--- src/rtl/bus_arbiter_n.sv ---
// N-master to 1-slave round-robin arbiter for the valid/ready memory bus.
// Optional grant lock for atomic sequences: define BUS_ARBITER_N_LOCK_EN.
module bus_arbiter_n #(
   parameter int unsigned  NUM_MASTERS = 4,
   parameter int unsigned  ADDR_WIDTH  = 32,
   parameter int unsigned  DATA_WIDTH  = 32,
   localparam int unsigned GW = ($clog2(NUM_MASTERS) > 1) ? $clog2(NUM_MASTERS) : 1,
   localparam int unsigned SW = DATA_WIDTH / 8
) (
   input  logic                              clk,
   input  logic                              resetn,
   input  logic [NUM_MASTERS-1:0]            m_valid,
   output logic [NUM_MASTERS-1:0]            m_ready,
   input  logic [NUM_MASTERS*ADDR_WIDTH-1:0] m_addr,
   input  logic [NUM_MASTERS*DATA_WIDTH-1:0] m_wdata,
   input  logic [NUM_MASTERS*SW-1:0]         m_wstrb,
`ifdef BUS_ARBITER_N_LOCK_EN
   input  logic [NUM_MASTERS-1:0]            m_lock,
`endif
   output logic [DATA_WIDTH-1:0]             m_rdata,
   output logic                              s_valid,
   input  logic                              s_ready,
   output logic [ADDR_WIDTH-1:0]             s_addr,
   output logic [DATA_WIDTH-1:0]             s_wdata,
   output logic [SW-1:0]                     s_wstrb,
   input  logic [DATA_WIDTH-1:0]             s_s_rdata,
   output logic [GW-1:0]                     grant_id
);

   localparam int unsigned N = NUM_MASTERS;

   typedef enum logic [1:0] {
      ST_IDLE = 2'd0,
      ST_BUSY = 2'd1
   } state_t;

   state_t        state, state_nx;
   logic [GW-1:0] grant, grant_nx;
   logic [GW-1:0] last, last_nx;
   logic [N-1:0]  req_others;
   logic [GW:0]   pick_idle, pick_busy;
   logic          keep;
`ifdef BUS_ARBITER_N_LOCK_EN
   logic          cur_valid, cur_lock;
`endif

   // First set bit of req searching from+1, from+2, ... modulo N; MSB flags a hit.
   function automatic logic [GW:0] rr_pick(input logic [N-1:0] req, input logic [GW-1:0] from);
      logic [GW:0] res;
      int unsigned cand;
      res = '0;
      for (int unsigned k = 1; k <= N; k++) begin
         cand = (32'(from) + k) % N;
         if (!res[GW] && req[cand]) res = {1'b1, GW'(cand)};
      end
      return res;
   endfunction

   always_ff @(posedge clk or negedge resetn) begin
      if (!resetn) begin
         state <= ST_IDLE;
         grant <= '0;
         last  <= GW'(N - 1);
      end else begin
         state <= state_nx;
         grant <= grant_nx;
         last  <= last_nx;
      end
   end

   // Next owner: the completing master is excluded so its still-high valid cannot re-win.
   always_comb begin
      state_nx   = state;
      grant_nx   = grant;
      last_nx    = last;
      req_others = m_valid;
`ifdef BUS_ARBITER_N_LOCK_EN
      cur_valid  = 1'b0;
      cur_lock   = 1'b0;
`endif
      for (int i = 0; i < int'(N); i++) begin
         if (grant == GW'(i)) begin
            req_others[i] = 1'b0;
`ifdef BUS_ARBITER_N_LOCK_EN
            cur_valid     = m_valid[i];
            cur_lock      = m_lock[i];
`endif
         end
      end
`ifdef BUS_ARBITER_N_LOCK_EN
      keep = cur_lock & cur_valid;
`else
      keep = 1'b0;
`endif
      pick_idle = rr_pick(m_valid, last);
      pick_busy = rr_pick(req_others, last);
      case (state)
         ST_IDLE: begin
            if (pick_idle[GW]) begin
               state_nx = ST_BUSY;
               grant_nx = pick_idle[GW-1:0];
               last_nx  = pick_idle[GW-1:0];
            end
         end
         ST_BUSY: begin
            if (s_ready && !keep) begin
               if (pick_busy[GW]) begin
                  grant_nx = pick_busy[GW-1:0];
                  last_nx  = pick_busy[GW-1:0];
               end else begin
                  state_nx = ST_IDLE;
               end
            end
         end
         default: state_nx = ST_IDLE;
      endcase
   end

   // Routing from the registered owner; everything reads zero outside BUSY.
   always_comb begin
      s_valid  = 1'b0;
      m_ready  = '0;
      s_addr   = '0;
      s_wdata  = '0;
      s_wstrb  = '0;
      grant_id = '0;
      if (state == ST_BUSY) begin
         s_valid  = 1'b1;
         grant_id = grant;
         for (int i = 0; i < int'(N); i++) begin
            if (grant == GW'(i)) begin
               m_ready[i] = s_ready;
               s_addr     = m_addr[i*ADDR_WIDTH +: ADDR_WIDTH];
               s_wdata    = m_wdata[i*DATA_WIDTH +: DATA_WIDTH];
               s_wstrb    = m_wstrb[i*SW +: SW];
            end
         end
      end
   end

   assign m_rdata = s_s_rdata;

endmodule

--- config.mk ---
export PLATFORM = asap7
export DESIGN_NAME = bus_arbiter_n
export DESIGN_NICKNAME = d
export VERILOG_FILES = /design/src/rtl/bus_arbiter_n.sv
export SDC_FILE = /design/constraint.sdc
export NUM_CORES = 1
export LEC_CHECK = 0
export BUFFER_PORTS_ARGS = -buffer_cell BUFx2_ASAP7_75t_R
export CAP_MARGIN = 10
export CORE_MARGIN = 2.5
export CORE_UTILIZATION = 25
export CORNER = WC
export DETAILED_ROUTE_END_ITERATION = 6
export GPL_ROUTABILITY_DRIVEN = 0
export SYNTH_ARGS = -nofsm -noshare
export SYNTH_HDL_FRONTEND = slang
export SYNTH_SLANG_ARGS = --single-unit
--- constraint.sdc ---
# times in ps, capacitances in fF
create_clock -name clk -period 447 [get_ports clk]
set_clock_uncertainty 5 [all_clocks]
set_input_delay 22.35 -clock clk [delete_from_list [all_inputs] [get_ports clk]]
set_output_delay 22.35 -clock clk [all_outputs]
set_load 1 [all_outputs]
# Word level (Yosys, flattened, before mapping)
# Index checks and enable logic that the tools add are counted.
# Widths: inputs -> output; s select.
[classes] n_addsub=4 mux=58 n_eq_ne=8 n_reduce_logical=17 n_lt_le_gt_ge=4
[ops] operator="$mux 32" n=10
[ops] operator="$mux 3" n=8
[ops] operator="$mux 4" n=6
[ops] operator="$mux 1" n=17
[ops] operator="$bmux 1 s2" n=8
[ops] operator="$mux 2" n=7
[ops] operator="$lt 2x3->1 const B" n=4
[ops] operator="$ne 2x2->1 const B" n=4
[ops] operator="$pmux 2 s2" n=2
[ops] operator="$logic_and 1x1->1" n=6
[ops] operator="$logic_not 1->1" n=6
[ops] operator="$add 2x1->2 const B" n=2
[ops] operator="$add 2x2->2 const B" n=2
[ops] operator="$eq 2x1->1 const B" n=2
[ops] operator="$eq 2x2->1 const B" n=2
[ops] operator="$logic_not 2->1" n=2
[ops] operator="$reduce_and 4->1" n=1
[ops] operator="$reduce_and 3->1" n=1
[ops] operator="$reduce_bool 2->1" n=1
[word_totals] word_cells=94 reg_bits=6 output_inout_bits=107 in_bits=311

# Depth between registers and ports, before layout
# Gate-level depths: netlist of the first run.
[logic_depth] ltp_word=17 mapped_depth=8 mapped_depth_nobuf=6

# Worst setup path before layout of the first run
# Ideal clock, no wire load.
[synth_path] kind="register to register" start="reg grant[0]" end="reg grant[1]" setup_slack_ps=13.2 arrival_time_ps=394.4 setup_time_ps=34.4 n_path_buf=2 t_required_ps=407.6 path_stages_with_launch=9 period_less_slack_ps=433.8 cell_sequence="DFFASRHQNx1 -> BUFx3 -> BUFx2 -> NOR2x1 -> AO21x1 -> AND3x1 -> OA31x2 -> OA21x2 -> AO31x2"
[synth_via] elab_chain_cells=17 elab_cells_between_ends=31 cone_classes="eq/ne (4); mux (19); reduce/logical (8)"
[synth_rtl] element="from (decl)" line_no="38" source="logic [GW-1:0] grant, grant_nx;"
[synth_rtl] element="from (signal assigned)" line_no="66" source="grant <= grant_nx;"
[synth_rtl] element="$eq 2x1->1, or another cell as far along" line_no="82" source="if (grant == GW'(i)) begin"
[synth_rtl] element="$mux 1" line_no="82"
[synth_rtl] element="$bmux 1 s2" line_no="54" source="if (!res[GW] && req[cand]) res = {1'b1, GW'(cand)};"
[synth_rtl] element="$mux 1 (not written as such)" line_no="54"
[synth_rtl] element="$mux 3" line_no="54"
[synth_rtl] element="$logic_not 1->1" line_no="54"
[synth_rtl] element="$logic_and 1x1->1" line_no="54"
[synth_rtl] element="$mux 3" line_no="54"
[synth_rtl] element="$logic_not 1->1" line_no="54"
[synth_rtl] element="$logic_and 1x1->1" line_no="54"
[synth_rtl] element="$mux 3" line_no="54"
[synth_rtl] element="$logic_not 1->1" line_no="54"
[synth_rtl] element="$logic_and 1x1->1" line_no="54"
[synth_rtl] element="$mux 3 (*)" line_no="54"
[synth_rtl] element="$mux 2" line_no="107" source="if (pick_busy[GW]) begin"
[synth_rtl] element="$mux 2" line_no="106" source="if (s_ready && !keep) begin"
[synth_rtl] element="$pmux 2 s2" line_no="97" source="case (state)"
# Mark *: on every way between the ends. The rest lies on a longest branch, timed or not. The select of a mux whose other input is x is not followed.
# A chain may end at the register's enable or synchronous reset.

# Worst setup path after layout of the first run
[layout_path] start="reg grant[0]" end="out s_addr[23]"
[layout_via] elab_chain_cells=6 elab_cells_between_ends=9 cone_classes="eq/ne (3); mux (5); reduce/logical (1)"
[layout_rtl] element="$logic_not 2->1" line_no="131" source="if (grant == GW'(i)) begin"
[layout_rtl] element="$mux 32 (3 in a row)" line_no="131"
[layout_rtl] element="$mux 32 (*)" line_no="131"
[layout_rtl] element="$mux 32 (*)" line_no="127" source="if (state == ST_BUSY) begin"
[layout_rtl] element="to (decl)" line_no="23" source="output logic [ADDR_WIDTH-1:0] s_addr,"
# Mark *: on every way between the ends. The rest lies on a longest branch, timed or not.

==> results of run 1 <==
-- final timing paths --
path / from / to / slack [ps] / cells after the start
worst max-delay path: grant[0]$_DFFE_PN0P_ / s_addr[23] / -35 / 8
worst min-delay path: s_ready / state[0]$_DFFE_PN0P_ / 11 / 3
worst max register to register: grant[0]$_DFFE_PN0P_ / grant[1]$_DFFE_PN0P_ / -32 / 9
worst min register to register: grant[1]$_DFFE_PN0P_ / grant[1]$_DFFE_PN0P_ / 150 / 3
max in group asynchronous: resetn / last[1]$_DFFE_PN1P_ / 386 / 4
min in group asynchronous: resetn / last[0]$_DFFE_PN1P_ / 16 / 4
-- metrics by stage --
step                      hold slack [ps]  worst slack, ps  instance area (um2)  std cells
final                                11.1            -35.0                 88.9       1032
after global routing                 11.6            -46.2                 88.9       1032
after CTS                            12.0            -38.2                 84.0       1015
after detailed placement             16.1             4.54                 81.0        997
after global placement               16.0             6.30                 81.0        997
after floorplan                     -25.5             13.2                 60.2        661
-- cells in the mapped netlist --
library cell and instances:
AO221x1 5, AOI211x1 1, BUFx6f 1, AND3x1 6
AND2x2 142, BUFx3 4, DFFASRHQNx1 5, OR3x1 1
TIEHIx1 1, BUFx4f 1, AOI221x1 1, OA31x2 2
OA221x2 1, INVx1 10, OR2x2 71, AO31x2 2
AO32x1 2, OA211x2 71, BUFx2 152, OA21x2 6
AO21x1 148, XOR2x1 1, OAI22x1 1, AND4x1 3
XNOR2x1 1, NAND2x1 4, NOR2x1 12, AOI21x1 2
-- flip-flops by register name, indices dropped and copies added (netlist names) --
register	count
state	1
last	2
grant	2
-- area by class of cell --
class	instances	share of cell area (%)
multi-input cells	483	52.6
repair buffers	411	39.8
well taps	112	3.67
repair inverters	2	0.377
flip-flops and latches	5	2.13
clock buffers	4	0.426
tie cells	5	0.246
inverters	10	0.738
-- logic make-up after synthesis --
| family | Yosys count |
|---|---|
| DFF | 5 |
| other | 1 |
| buffers and inverters | 168 |
| xor gates and xnor gates | 2 |
| and+or+nand+nor | 239 |
| AOI/OAI and AO/OA | 242 |
-- power breakdown --
group	internal, mW	total [mW]	switching [mW]
logic	0.618	1.01	0.390
clock network	0.0110	0.0152	0.00413
registers	0.0170	0.0220	0.00492
total	0.646	1.05	0.399
-- per-layer routing --
| layer | GRT usage, % | share of wire [%] | up-vias |
|---|---|---|---|
| M1 | - | - | 2669 |
| M2 | 13.5 | 31 | 3321 |
| M3 | 11.6 | 36 | 591 |
| M4 | 7.72 | 22 | 220 |
| M5 | 4.84 | 11 | 16 |
| M6 | 0.117 | 0.14 | 0 |
| M7 | 0 | 0 | - |
-- worst register-to-register path, stage delays in order, from the launching register on --
cell and delay, ps:
DFFASRHQNx1 91, BUFx3 42, BUFx12f 38, BUFx3 34
BUFx2 28, AND3x1 34, AO32x1 43, OA31x2 62
OA21x2 40, AO31x2 34
-- repair_timing --
action                                  in CTS  in global routing
hold buffers                                 3                  0
endpoints found under the setup margin      68                 72
gates cloned                                 2                 13
pin swaps                                    3                 18
hold endpoints to repair                     5                  0
setup buffers                                9                  4
resized for setup                           40                 95
==> impl_metrics.yaml, run 1 <==
drt:
  vias: 6817
  drc: 0
  wl_per_cell_um: 2.85
  drtAntennaViolNets: 0
  drt-total-wl_um: 2940
  drt_iter0_drc: 211
  m4_wirelength_um: 644
  drtPass1Iterations: 4
  m2_length_um: 915
  viasPerCell: 6.61
  routed-wl-m3_um: 1060
floorplan:
  die_w_um: 20.5
  initial_core_util_pct: 25.7
  core_region_area_um2: 234
  dieArea_um2: 420
  die_h_um: 20.5
  rows: 56
  io_pins: 418
timing:
  fin_ws_ps: -35.0
  clock.fmax_mhz: 2070
  tightest_slew_ps: 155
  rsz0062_at_grt: "true"
  relSlewSlack_pct: 51.5
  period_share_pct: 108
  period_minus_slack_ps: 482
  hold_viol: 0
  finalSetupTns_ps: -1700
  drv_slew: 0
  setup_viol: 72
power_and_ir_drop:
  pwr_density_cell_mw_per_mm2: 11800
  power_mw: 1.05
  ir_worst_vdd_mv: 3.65
  p_leak_nw: 1140
critical_path:
  cp_top_family: "buffers and inverters"
  path_buf_inv: 4
  end_kind: "primary output"
  cpMostUsedCell: "BUFx3"
  path_max_fanout: 8
  path_cells: "BUFx3 > BUFx6f > BUFx12f > AND2x2 > AO21x1 > OR2x2 > OA211x2 > BUFx3"
  crit_slowest_cell: "DFFASRHQNx1"
  cp.required_ps: 420
  crit_type: "reg2out"
  start_kind: "register"
  arrival_ps: 455
  max_stage_delay_ps: 97
worst_hold_path:
  min_path_type: "in2reg"
global_routing:
  grt_max_degree: 65
  grt_pass1_vias: 6233
  grt_pass1_wl_um: 3870
  grt_use_total_pct: 7.48
  grt_remaining_overflow: 0
cells_and_area:
  regArea_um2: 1.90
  final_common_cell: "BUFx2"
  fillers: 1243
  fin_nets: 1232
  drive_gt1_share_pct: 77.8
  postLayoutCoreUtil_pct: 38.1
  diodes: 0
  multi_input_area_um2: 46.8
  area_growth_pct: 48.1
  final_cell_mix: "BUFx2 (322), AO21x1 (148), AND2x2 (130)"
synthesis:
  syn_area_um2: 60.1
  avgSynthCellArea_um2: 0.0914
  yosys.area_share.simple_pct: 34.9
  synthTopCellsByArea: "AO21x1 (22%), AND2x2 (21%), BUFx2 (18%), OA211x2 (14%), OR2x2 (10%)"
  synth_compound_area_share_pct: 41.1
  yosysSeqAreaShare_pct: 3.16
  ys_warn_count: 1
  synth_seq_cells: 5
  synth_comb_area_leader: "compound AO/OA/AOI/OAI gates"
  syn_inst: 657
  synthXorXnorAreaFrac_pct: 0.583
  synth_fa_ha_area_share_pct: 0
  ys_types: 28
  yosys.area.top_type_share_pct: 21.6
  synth_top_area_cell: "AO21x1"
placed_design:
  hpwlAfterDp_um: 2400
  io_buffers: 353
run_status:
  violations: "negative setup slack"
  status: "complete, but fails checks"
flow_run:
  drv_cap: 0
clock_tree:
  cts_buffer_depth: 2
  path_clk_slew_ps: 17
  clockRootBuffer: "BUFx4"
  cts_buffers: 3
  cts_tree: "built"
  htreeDepth: 1
  clock_latency_ps: 64
  clock-sinks: 5
(Power assumes the default switching activity.)
==> run 2, diff against run 1 <==
Settings changed: REMOVE_ABC_BUFFERS set to 1.
==> impl_metrics.yaml, run 2 (same netlist as run 1, synthesis figures left out) <==
drt:
  drt-total-wl_um: 2930
  drc: 0
  drtPass1Iterations: 4
  drt_iter0_drc: 218
  vias: 6660
  viasPerCell: 6.63
  drtAntennaViolNets: 0
  wl_per_cell_um: 2.92
floorplan:
  io_pins: 418
  initial_core_util_pct: 25.7
  die_h_um: 20.5
  core_region_area_um2: 234
  dieArea_um2: 420
  rows: 56
  die_w_um: 20.5
timing:
  tightest_slew_ps: 150
  fin_ws_ps: -50.4
  period_share_pct: 111
  clock.fmax_mhz: 2010
  setup_viol: 72
  holdWs_ps: 9.88
  drv_slew: 0
  relSlewSlack_pct: 53.3
  period_minus_slack_ps: 497
  rsz0062_at_grt: "true"
  hold_viol: 0
global_routing:
  grt_max_degree: 60
  grt_remaining_overflow: 0
  grt_use_total_pct: 7.76
  grt_pass1_vias: 6150
  grt_pass1_wl_um: 3940
cells_and_area:
  biggestRegsByFlops: "grant x2, last x2, state x1"
  drive_gt1_share_pct: 77.0
  final_cell_mix: "BUFx2 (367), AO21x1 (148), AND2x2 (129)"
  diodes: 0
  fin_nets: 1204
  finish.instance_area_um2: 82.1
  final_common_cell: "BUFx2"
  fillers: 1285
  area_growth_pct: 36.6
critical_path:
  path_buf_inv: 3
  crit_type: "reg2out"
  max_stage_delay_ps: 93
  path_max_fanout: 59
  cp.required_ps: 420
  cp_top_family: "buffers and inverters"
  path_cells: "BUFx6f > BUFx12f > AND2x4 > AO21x1 > OR2x2 > OA211x2 > BUFx2"
  arrival_ps: 470
  start_kind: "register"
  crit_slowest_cell: "DFFASRHQNx1"
  end_kind: "primary output"
clock_tree:
  path_clk_slew_ps: 17
  cts_buffer_depth: 2
  clock-sinks: 5
  clock_latency_ps: 65
  cts_tree: "built"
  clockRootBuffer: "BUFx4"
  htreeDepth: 1
  cts_buffers: 3
run_status:
  violations: "negative setup slack"
  status: "complete, but fails checks"
worst_hold_path:
  min_path_type: "in2reg"
placed_design:
  io_buffers: 353
  post-place-ws_ps: 8.55
  hpwlAfterDp_um: 2520
  placed_area_um2: 80.2
power_and_ir_drop:
  ir_worst_vdd_mv: 3.05
  p_leak_nw: 984
  pwr_density_cell_mw_per_mm2: 10800
flow_run:
  drv_cap: 0
## run 2: final timing paths
path | start | cells after the start | slack (ps) | to
setup / recovery | grant[0]$_DFFE_PN0P_ | 7 | -50 | s_addr[6]
min in group asynchronous | resetn | 4 | 15 | last[0]$_DFFE_PN1P_
hold / removal | s_ready | 3 | 10 | state[0]$_DFFE_PN0P_
hold reg to reg | last[1]$_DFFE_PN1P_ | 3 | 168 | last[1]$_DFFE_PN1P_
max in group asynchronous | resetn | 4 | 386 | last[1]$_DFFE_PN1P_
setup reg to reg | grant[0]$_DFFE_PN0P_ | 8 | -28 | grant[1]$_DFFE_PN0P_
## run 2: worst min-delay path, delay by kind of cell
| kind | cells | cell delay, ps |
|---|---|---|
| compound gates | 1 | 36 |
| simple gates | 1 | 14 |
| buf+inv | 1 | 27 |
## run 2: layout make-up
type | count | area (um2) | area share, %
Multi-Input combinational cell | 483 | 46.8 | 57.0
Timing Repair Buffer | 385 | 29.0 | 35.4
Tap cell | 112 | 3.27 | 3.98
Sequential cell | 5 | 1.90 | 2.31
Inverter | 10 | 0.525 | 0.639
Clock buffer | 4 | 0.379 | 0.462
Tie cell | 5 | 0.219 | 0.266
## run 2: per-layer routing
metal	vias up	global-route usage, %	wire length, um
M2	3180	13.7	881
M4	232	8.01	634
M3	601	11.1	963
M5	28	5.54	388
M6	6	1.75	65
M1	2613	-	-
M7	-	0	0
## run 2: where the power goes
part           internal, mW  total (mW)  switching [mW]
clock                0.0110      0.0154         0.00440
sequential           0.0170      0.0208         0.00379
combinational         0.498       0.849           0.351
total                 0.526       0.886           0.359
## run 2: what timing repair did
| action | CTS | global route |
|---|---|---|
| pin swaps | 0 | 2 |
| endpoints found under the setup margin | 68 | 72 |
| setup buffers | 3 | 0 |
| gates resized for setup | 7 | 13 |
| endpoints found under the hold margin | 5 | 0 |
| hold buffers | 3 | 0 |
| cloned | 0 | 0 |
## run 2: per-stage QoR
| step | TNS, ps | power (mW) | std cells | util [%] |
|---|---|---|---|---|
| floorplan | -77778 | 0.550 | 503 | - |
| global placement | 0 | 0.859 | 994 | 34.3 |
| detailed placement | 0 | 0.861 | 994 | 34.3 |
| CTS | -1899 | 0.889 | 1004 | 34.8 |
| global route | -3014 | 0.931 | 1004 | 35.2 |
| finish | -2332 | 0.886 | 1004 | 35.2 |
==> run 3, diff against run 2 <==
Settings changed: PLACE_DENSITY_LB_ADDON set to 0.2.
==> impl_metrics.yaml, run 3 (same netlist as run 1, synthesis figures left out) <==
timing:
  hold_viol: 0
  relSlewSlack_pct: 47.6
  setup_viol: 72
  fin_ws_ps: -32.3
  finalSetupTns_ps: -1864
  clock.fmax_mhz: 2090
  rsz0062_at_grt: "true"
  tightest_slew_ps: 168
  drv_slew: 0
  period_share_pct: 107
  period_minus_slack_ps: 479
drt:
  m4_wirelength_um: 626
  vias: 6838
  drtAntennaViolNets: 0
  drtPass1Iterations: 4
  m2_length_um: 858
  drt-total-wl_um: 3130
  drc: 0
  drt_iter0_drc: 209
  viasPerCell: 6.72
  routed-wl-m3_um: 977
  wl_per_cell_um: 3.08
cells_and_area:
  postLayoutCoreUtil_pct: 36.1
  diodes: 0
  fin_nets: 1217
  biggestRegsByFlops: "grant x2, last x2, state x1"
  fillers: 1312
  final_common_cell: "BUFx2"
  drive_gt1_share_pct: 77.3
  area_growth_pct: 40.1
  final_cell_mix: "BUFx2 (351), AO21x1 (148), AND2x2 (128)"
critical_path:
  max_stage_delay_ps: 100
  crit_type: "reg2out"
  path_max_fanout: 21
  reg2reg_from: "grant[0]$_DFFE_PN0P_"
  crit_start: "grant[0]$_DFFE_PN0P_"
  start_kind: "register"
  cp.required_ps: 420
  path_cells: "BUFx6f > BUFx6f > AND2x2 > AO21x1 > OR2x2 > OA211x2 > BUFx2"
  crit_slowest_cell: "DFFASRHQNx1"
  end_kind: "primary output"
  cpMostUsedCell: "BUFx6f"
  arrival_ps: 452
floorplan:
  rows: 56
  core_region_area_um2: 234
  die_w_um: 20.5
  dieArea_um2: 420
  initial_core_util_pct: 25.7
  io_pins: 418
  die_h_um: 20.5
clock_tree:
  htreeDepth: 1
  clock_latency_ps: 65
  cts_buffer_depth: 2
  clock-sinks: 5
  cts_tree: "built"
  cts_buffers: 3
  path_clk_slew_ps: 18
  clockRootBuffer: "BUFx4"
placed_design:
  hpwlAfterDp_um: 2650
  post-place-ws_ps: -16.6
  io_buffers: 353
power_and_ir_drop:
  p_leak_nw: 1030
  pwr_density_cell_mw_per_mm2: 11100
  ir_worst_vdd_mv: 3.05
  power_mw: 0.938
global_routing:
  use_m3_pct: 11.3
  busiest_layer: "M2"
  grt_remaining_overflow: 0
  grt_max_degree: 49
  grt_use_m2_pct: 12.6
  grt_pass1_vias: 6414
  grt_pass1_wl_um: 4140
  grt_use_total_pct: 8.28
  m4_usage_pct: 9.01
worst_hold_path:
  min-delay-start: "s_ready"
  min_path_type: "in2reg"
flow_run:
  drv_cap: 0
run_status:
  status: "complete, but fails checks"
  violations: "negative setup slack"
run 3: stage by stage:
step / hold slack (ps) / instances / area (um2)
CTS: 12.1 / 1015 / 83.5
detailed placement: 16.1 / 1001 / 81.0
finish: 10.9 / 1017 / 84.2
floorplan: -25.5 / 503 / 48.6
global route: 15.8 / 1017 / 84.2
global placement: 16.3 / 1001 / 81.0
run 3: final cells by class:
class	count	area (um2)	area share, %
tap	112	3.27	3.88
sequential	5	1.90	2.25
inverter	10	0.539	0.641
tie	5	0.219	0.260
timing repair buffer	398	31.1	36.9
multi-input combinational	483	46.8	55.6
clock buffer	4	0.379	0.450
run 3: critical path: cells and delay by family (launching register included):
kind / cells / cell delay (ps)
buf+inv: 3 / 122
flops: 1 / 100
compound gates: 2 / 84
simple gates: 2 / 71
run 3: routing by layer:
layer / up-vias / part of all wire, %
M5: 40 / 19
M4: 305 / 20
M6: 4 / 2.6
M2: 3245 / 27
M1: 2639 / -
M3: 605 / 31
M7: - / 0
run 3: timing repair:
item / in CTS / in global routing
setup endpoints to repair: 71 / 72
hold endpoints to repair: 5 / 0
setup buffers: 6 / 1
gates cloned: 1 / 1
hold buffers: 3 / 0
gates resized for setup: 38 / 12
pin swaps: 2 / 12
run 3: worst paths after layout:
path                                             end  slack (ps)  cells after the start
worst max-delay path                     s_wdata[21]         -32                      7
worst min-delay path            state[0]$_DFFE_PN0P_          11                      3
worst max register to register  grant[1]$_DFFE_PN0P_         -32                      8
worst min register to register   last[1]$_DFFE_PN1P_         166                      3
max in group asynchronous        last[1]$_DFFE_PN1P_         384                      4
min in group asynchronous        last[0]$_DFFE_PN1P_          17                      4
run 3: where the power goes:
part | total (mW) | internal, mW | switching (mW)
combinational | 0.902 | 0.536 | 0.365
sequential | 0.0201 | 0.0170 | 0.00308
clock | 0.0156 | 0.0110 | 0.00460
total | 0.938 | 0.564 | 0.373
